===== src/rtl/pic16f84_fetch_ctrl.sv =====
// pic16f84_fetch_ctrl: Q1..Q4 phase generator, 13-bit program counter,
// 8-level circular return stack and fetch/execute instruction register.
// Optional macro FETCH_STACK_FLAGS_EN adds sticky stack_ovf / stack_unf
// outputs backed by a saturating depth counter.
module pic16f84_fetch_ctrl #(
    parameter int              PC_W        = 13,
    parameter int              INST_W      = 14,
    parameter int              STACK_DEPTH = 8,
    parameter logic [PC_W-1:0] RESET_VEC   = 13'h000
) (
    input  logic              clk,
    input  logic              mclr_n,
    input  logic [INST_W-1:0] rom_inst,
    input  logic              jump,
    input  logic              call,
    input  logic [PC_W-1:0]   jump_addr,
    input  logic              ret,
    input  logic              pc_write,
    input  logic [PC_W-1:0]   pc_wdata,
    input  logic              skip,
    output logic              q1,
    output logic              q2,
    output logic              q3,
    output logic              q4,
    output logic [PC_W-1:0]   rom_addr,
    output logic [INST_W-1:0] ir,
    output logic              inst_valid
`ifdef FETCH_STACK_FLAGS_EN
    ,
    output logic              stack_ovf,
    output logic              stack_unf
`endif
);

    localparam int SP_W = $clog2(STACK_DEPTH);

    logic [1:0]      phase;
    logic            running;
    logic [PC_W-1:0] pc;
    logic [SP_W-1:0] sp;
    logic [SP_W-1:0] sp_prev;
    logic [PC_W-1:0] stack [STACK_DEPTH];
    logic            update;
    logic            any_change;
    logic            push;
    logic            pop;

    // The reset phase is 3 so the first edge lands on Q1; 'running' keeps that
    // first 3->0 edge from being an update edge, so cycle 1 executes a NOP.
    assign update     = running && (phase == 2'd3);
    assign any_change = ret | jump | pc_write | skip;
    assign pop        = update && ret;
    assign push       = update && !ret && jump && call;
    assign sp_prev    = sp - 1'b1;
    assign rom_addr   = pc;

    // Phase counter and registered one-hot decode of the upcoming phase
    always_ff @(posedge clk or negedge mclr_n) begin
        if (!mclr_n) begin
            phase   <= 2'd3;
            running <= 1'b0;
            q1      <= 1'b0;
            q2      <= 1'b0;
            q3      <= 1'b0;
            q4      <= 1'b0;
        end else begin
            phase   <= phase + 2'd1;
            running <= 1'b1;
            q1      <= (phase == 2'd3);
            q2      <= (phase == 2'd0);
            q3      <= (phase == 2'd1);
            q4      <= (phase == 2'd2);
        end
    end

    // PC, stack pointer and IR advance only on the Q4->Q1 edge;
    // any PC discontinuity replaces the prefetched word with a NOP
    always_ff @(posedge clk or negedge mclr_n) begin
        if (!mclr_n) begin
            pc         <= RESET_VEC;
            sp         <= '0;
            ir         <= '0;
            inst_valid <= 1'b0;
        end else if (update) begin
            if (ret) begin
                pc <= stack[sp_prev];
                sp <= sp_prev;
            end else if (jump) begin
                pc <= jump_addr;
                if (call) sp <= sp + 1'b1;
            end else if (pc_write) begin
                pc <= pc_wdata;
            end else begin
                pc <= pc + 1'b1;
            end
            ir         <= any_change ? '0 : rom_inst;
            inst_valid <= ~any_change;
        end
    end

    // Return stack storage: not cleared by reset, overwrites circularly
    always_ff @(posedge clk) begin
        if (push) stack[sp] <= pc;
    end

`ifdef FETCH_STACK_FLAGS_EN
    localparam logic [SP_W:0] DEPTH_MAX = (SP_W+1)'(STACK_DEPTH);

    logic [SP_W:0] depth;

    // Saturating occupancy count with sticky overflow/underflow flags
    always_ff @(posedge clk or negedge mclr_n) begin
        if (!mclr_n) begin
            depth     <= '0;
            stack_ovf <= 1'b0;
            stack_unf <= 1'b0;
        end else if (pop) begin
            if (depth == '0) stack_unf <= 1'b1;
            else             depth     <= depth - 1'b1;
        end else if (push) begin
            if (depth == DEPTH_MAX) stack_ovf <= 1'b1;
            else                    depth     <= depth + 1'b1;
        end
    end
`else
    // Without the flags there is no occupancy tracking; sp simply wraps.
`endif

endmodule


===== config.mk =====
export PLATFORM = asap7
export DESIGN_NAME = pic16f84_fetch_ctrl
export DESIGN_NICKNAME = d
export VERILOG_FILES = /design/src/rtl/pic16f84_fetch_ctrl.sv
export SDC_FILE = /design/constraint.sdc
export NUM_CORES = 1
export LEC_CHECK = 0
export BUFFER_PORTS_ARGS = -buffer_cell BUFx2_ASAP7_75t_R
export CAP_MARGIN = 10
export CORE_UTILIZATION = 64
export CORNER = BC
export DETAILED_ROUTE_END_ITERATION = 8
export GPL_TIMING_DRIVEN = 0
export PLACE_DENSITY_LB_ADDON = 0.15
export REMOVE_ABC_BUFFERS = 1
export SETUP_SLACK_MARGIN = 20.0
export SYNTH_ARGS = -nofsm -noshare
export SYNTH_HDL_FRONTEND = slang
export SYNTH_SLANG_ARGS = --single-unit

===== constraint.sdc =====
# times in ps, capacitances in fF
create_clock -name clk -period 450 [get_ports clk]
set_clock_uncertainty 10 [all_clocks]
set_input_delay 90 -clock clk [delete_from_list [all_inputs] [get_ports clk]]
set_output_delay 90 -clock clk [all_outputs]
set_load 2 [all_outputs]

==> impl_metrics.yaml, run 1 <==
clock_tree:
  cts_setup_buffers: 0
  cts_hold_buf: 0
  max-clock-path-buffers: 2
  cts_root_buf: "BUFx4"
  cts_tree: "done"
  clk_pin_slew_ps: 11
  htree_levels: 4
  cts-buffers-inserted: 17
  clock_latency_ps: 63
  clock_sinks: 142
  cts-resized-gates: 0
logic_synthesis:
  yosys_warnings: 1
  syn_area_per_cell_um2: 0.1332
  ys_top_cells_by_area: "DFFHQNx1 (30%), DFFASRHQNx1 (14%), NAND2x1 (11%), OA21x2 (11%), OA211x2 (5.3%)"
  ys_seq_area_share_pct: 43.83
  syn_inst: 766
  synth_top_flop_cell: "DFFHQNx1"
  yosysTopAreaCellShare_pct: 29.71
  async_flop_share_pct: 26.76
  synth_area_um2: 102.1
  synth_area_leader_cell: "DFFHQNx1"
  synthDistinctLibCells: 35
  yosys_register_bits: 142
sta:
  hold_viol: 0
  setup_slack_ps: 68.74
  hold_slack_ps: 30.27
  slew_viol_final: 0
  worst_pin_slew_ps: 205.7
  rsz0062_at_grt: "no"
  finalCritPeriodShare_pct: 84.72
  timing.fmax_mhz: 2623
  slew_headroom_pct: 35.73
  finalSetupViolCount: 0
  min_period_ps: 381.3
worst_setup_path:
  cp.arrival_ps: 423
  crit_required_ps: 492
  end_kind: "flop"
  critPathKind: "reg2reg"
  start_kind: "flop"
  rrSetupSlack_ps: 69
  reg2reg_depth: 3
  r2r_end: "stack[6][4]$_DFFE_PP_"
  timing.rr.start: "sp[1]$_DFFE_PN0P_"
  critPathMaxFanout: 32
die:
  die_h_um: 14.63
  die_w_um: 14.63
  die_area_um2: 214.0
  start_util_pct: 65.31
  ioPinCount: 79
  rows: 46
  fp.coreArea_um2: 156.3
final_layout:
  final_cell_mix: "NAND2x1 (132), OA21x2 (109), DFFHQNx1 (104)"
  utilization_pct: 73.76
  n_antenna_cell: 0
  layout-drive-gt1-share_pct: 36.73
  final_common_cell: "NAND2x1"
  nNetsFinal: 897
  area_growth_pct: 12.94
  fin_area_um2: 115.3
  nFillCells: 760
run_status:
  outcome: "finished clean"
place:
  pre_cts_slack_ps: 77.67
  gp_congestion: 0.5792
  dp_hpwl_um: 1365
  placed_area_um2: 109.1
  io_buffers: 78
route:
  route.m3.wl_um: 1093
  wl_m2_um: 738
  vias_per_cell: 7.691
  ant_nets: 0
  first_pass_iters: 4
  drt_iter0_markers: 228
  wl_per_cell_um: 2.251
  drt_wl_total_um: 2150
  wl_m4_um: 249
  drc_errors: 0
  vias: 7345
global_route:
  grt_max_degree: 39
  grt_pass1_vias: 6792
  grt_first_pass_wirelength_um: 3369
  groute.usage.overall_pct: 12.43
  grt-ovfl-total: 0
power:
  peakVddDrop_mv: 4.857
  leakage_uw: 0.07154
  powerDensity_mw_per_mm2: 17220
min_path:
  min_to: "ir[3]$_DFFE_PN0P_"
  hold_depth: 2
  hold_path_class: "in2reg"
  min-delay-start: "rom_inst[3]"
run:
  drv_cap: 0
## state kept, by name, indices dropped and copies added (netlist names)
| signal | count |
|---|---|
| stack | 104 |
| ir | 14 |
| rom_addr | 13 |
| sp | 3 |
| phase | 2 |
| inst_valid | 1 |
| q1 | 1 |
| q2 | 1 |
| q3 | 1 |
| q4 | 1 |
| running | 1 |
## through the flow
stage / TNS (ps) / total power [uW] / instances
finish: 0 / 1985 / 955
global route: 0 / 2032 / 955
CTS: 0 / 1980 / 955
detailed placement: 0 / 1426 / 923
global placement: -10129 / 1392 / 918
floorplan: -2825 / 1275 / 748
## per-layer routing
layer / vias to the layer above / GRT usage, % / part of all wire (%)
M5: 2 / 3.317 / 3.2
M6: 0 / 0 / 0
M4: 72 / 3.276 / 12
M3: 533 / 26.43 / 51
M2: 4006 / 27.42 / 34
M7: - / 0 / 0
M1: 2732 / - / -
## critical path, stage by stage (launching register included)
cell,delay [ps]
DFFASRHQNx1,105
INVx1,114
NAND3x2,94
OA21x2,31
## worst max path at each step
stage,slack [ps],to,from,depth (start not counted)
2_1_floorplan,-98,stack[5][0]$_DFFE_PP_,sp[0]$_DFFE_PN0P_,4
3_3_place_gp,-192,stack[5][1]$_DFFE_PP_,sp[0]$_DFFE_PN0P_,4
3_5_place_dp,78,stack[6][4]$_DFFE_PP_,sp[1]$_DFFE_PN0P_,3
4_1_cts,78,stack[6][4]$_DFFE_PP_,sp[1]$_DFFE_PN0P_,3
5_1_grt,58,stack[6][4]$_DFFE_PP_,sp[1]$_DFFE_PN0P_,3
6_report,69,stack[6][4]$_DFFE_PP_,sp[1]$_DFFE_PN0P_,3
## area by class of cell
class	count	area, um2	share of cell area (%)
Clock buffer	26	5.774	5.009
Sequential cell	142	44.73	38.81
Inverter	83	3.630	3.150
Tie cell	39	1.706	1.480
Multi-Input combinational cell	484	49.40	42.85
Tap cell	92	2.683	2.327
Clock inverter	6	0.4082	0.3542
Timing Repair Buffer	83	6.940	6.021
## cells by family (layout without fill, tap and decap cells)
group | Yosys count | in the layout | synth area share (%)
other | 1 | 39 | 0.04286
XOR/XNOR | 8 | 8 | 1.257
flip-flops | 142 | 142 | 43.83
AO/OA/AOI/OAI | 252 | 252 | 26.76
buffers and inverters | 139 | 198 | 7.729
AND/OR/NAND/NOR | 224 | 224 | 20.39
## power by group
| group | switching (uW) | leakage [uW] | total, uW | internal [uW] |
|---|---|---|---|---|
| logic | 364 | 0.0472 | 744 | 380 |
| clock network | 194 | 0.00583 | 561 | 367 |
| registers | 89.9 | 0.0186 | 681 | 591 |
| total | 647 | 0.0715 | 1990 | 1340 |
## synthesized netlist by cell type (5+ instances only)
cell,number
AND3x1,15
DFFHQNx1,104
DFFASRHQNx1,38
OR4x1,9
OR3x1,24
XNOR2x2,6
AO32x1,5
INVx1,83
BUFx3,7
AO22x1,14
OA22x2,12
AND2x2,18
AOI21x1,8
NOR2x1,7
NAND2x1,132
OA21x2,109
AO21x1,46
AO221x1,6
OA211x2,46
BUFx2,48
OR2x2,5
Note: power is estimated with default switching activity, not from simulation.
==> run 2: changes to the inputs <==
CORE_UTILIZATION = 60   (was 64)
clock period = 390 ps   (was 450 ps; I/O delays follow)
==> run 2 against run 1 <==
Against the previous run: clock-buffer cell count unchanged; largest cell class unchanged; via count down 1.0%; non-clock buffer count unchanged; cell area down 0.35%; total power up 13%; combinational power up 14%; worst setup slack worse by 35 ps; global-route usage down 0.88 points; clock power up 7.8%; die area up 5.7%; critical path type unchanged.
==> impl_metrics.yaml, run 2 (synthesized netlist as in run 1, its figures left out) <==
global_route:
  grt_max_degree: 39
  grt_first_pass_wirelength_um: 3369
  grt_pass1_vias: 6710
  groute.usage.overall_pct: 11.55
  grt-ovfl-total: 0
power:
  peakVddDrop_mv: 5.692
  total_power_uw: 2243
  leakage_uw: 0.07094
  powerDensity_mw_per_mm2: 19530
final_layout:
  layout-drive-gt1-share_pct: 36.96
  final_cell_mix: "NAND2x1 (132), OA21x2 (109), DFFHQNx1 (104)"
  top_register: "stack"
  final_common_cell: "NAND2x1"
  n_antenna_cell: 0
  area_growth_pct: 12.54
  nNetsFinal: 897
  register_area_um2: 44.73
  multi_input_area_um2: 49.40
  nFillCells: 881
  utilization_pct: 68.10
  largest_reg_flops: 104
clock_tree:
  max-clock-path-buffers: 2
  clock_latency_ps: 63
  clk_pin_slew_ps: 12
  htree_levels: 4
  cts_root_buf: "BUFx4"
  cts_tree: "done"
  clock_sinks: 142
  cts-buffers-inserted: 17
  cts_hold_buf: 0
run:
  drv_cap: 0
min_path:
  hold_path_class: "in2reg"
  hold_depth: 2
  min-delay-start: "rom_inst[5]"
  min_to: "ir[5]$_DFFE_PN0P_"
route:
  vias: 7268
  drt_iter0_markers: 165
  ant_nets: 0
  wl_per_cell_um: 2.206
  vias_per_cell: 7.579
  drt_wl_total_um: 2116
  first_pass_iters: 3
  drc_errors: 0
sta:
  hold_viol: 0
  timing.fmax_mhz: 2803
  rsz0062_at_grt: "no"
  slew_viol_final: 0
  min_period_ps: 356.8
  finalCritPeriodShare_pct: 91.48
  finalSetupViolCount: 0
  worst_pin_slew_ps: 200.9
  slew_headroom_pct: 37.22
  hold_slack_ps: 16.89
die:
  rows: 48
  start_util_pct: 60.51
  die_w_um: 15.04
  die_h_um: 15.04
  ioPinCount: 79
  die_area_um2: 226.3
  fp.coreArea_um2: 168.7
worst_setup_path:
  cp.arrival_ps: 400
  reg2reg_depth: 5
  rrSetupSlack_ps: 33
  r2r_end: "stack[5][0]$_DFFE_PP_"
  timing.rr.start: "sp[0]$_DFFE_PN0P_"
  crit_required_ps: 433
  start_kind: "flop"
  critPathKind: "reg2reg"
  critPathMaxFanout: 26
  end_kind: "flop"
place:
  dp_hpwl_um: 1358
  gp_congestion: 0.5760
  io_buffers: 78
run_status:
  outcome: "finished clean"
[run 2: cell types whose count changed in the layout (fill, tap and decap cells not counted), moves of 2 or more]
cell,before,now
BUFx12,1,3
BUFx24,4,2
BUFx4f,3,5
INVx1,84,82
[run 2: report_power, final]
part	switching, uW	leakage, uW	internal, uW	total (uW)
clock	222	0.00531	383	605
combinational	409	0.0471	435	845
sequential	112	0.0186	681	794
total	744	0.0709	1500	2240
[run 2: worst max-delay path, cell delays in order (launching register included)]
cell and delay [ps]:
DFFASRHQNx1 96, BUFx12f 30, INVx1 44, AND2x2 33, NAND2x1 80, OA21x2 34
[run 2: timing repair]
| action | CTS | global route |
|---|---|---|
| setup buffers | 0 | 0 |
| setup endpoints to repair | 5 | 0 |
| resized for setup | 1 | 0 |
[run 2: through the flow]
step / cell area (um2) / setup slack [ps] / std cells / setup TNS, ps
floorplan: 99.46 / -157.6 / 748 / -8450
global placement: 108.0 / -258.2 / 922 / -17566
detailed placement: 109.1 / 14.87 / 927 / 0
CTS: 114.9 / 40.05 / 959 / 0
global route: 114.9 / 25.30 / 959 / 0
finish: 114.9 / 33.24 / 959 / 0
[run 2: final cells by class]
class                      instances  area share (%)
sequential                       142           38.94
timing repair buffer              83           5.966
tie                               39           1.485
tap                               96           2.437
clock inverter                     6          0.3808
clock buffer                      26           4.608
multi-input combinational        484           43.01
inverter                          83           3.173
[run 2: layer usage]
metal,vias up,track usage (%),routed length (um)
M4,66,3.167,211
M6,0,0,0
M7,-,0,0
M2,4001,25.42,765
M5,0,3.623,67
M3,469,24.02,1071
M1,2732,-,-
[run 2: worst max-delay path by stage]
| stage | start | endpoint | slack (ps) | depth (start not counted) |
|---|---|---|---|---|
| floorplan | sp[0]$_DFFE_PN0P_ | stack[5][0]$_DFFE_PP_ | -158 | 4 |
| global placement | sp[0]$_DFFE_PN0P_ | stack[5][0]$_DFFE_PP_ | -258 | 4 |
| detailed placement | sp[1]$_DFFE_PN0P_ | stack[6][6]$_DFFE_PP_ | 15 | 3 |
| CTS | sp[0]$_DFFE_PN0P_ | stack[5][2]$_DFFE_PP_ | 40 | 5 |
| global route | sp[0]$_DFFE_PN0P_ | stack[5][0]$_DFFE_PP_ | 25 | 5 |
| finish | sp[0]$_DFFE_PN0P_ | stack[5][0]$_DFFE_PP_ | 33 | 5 |
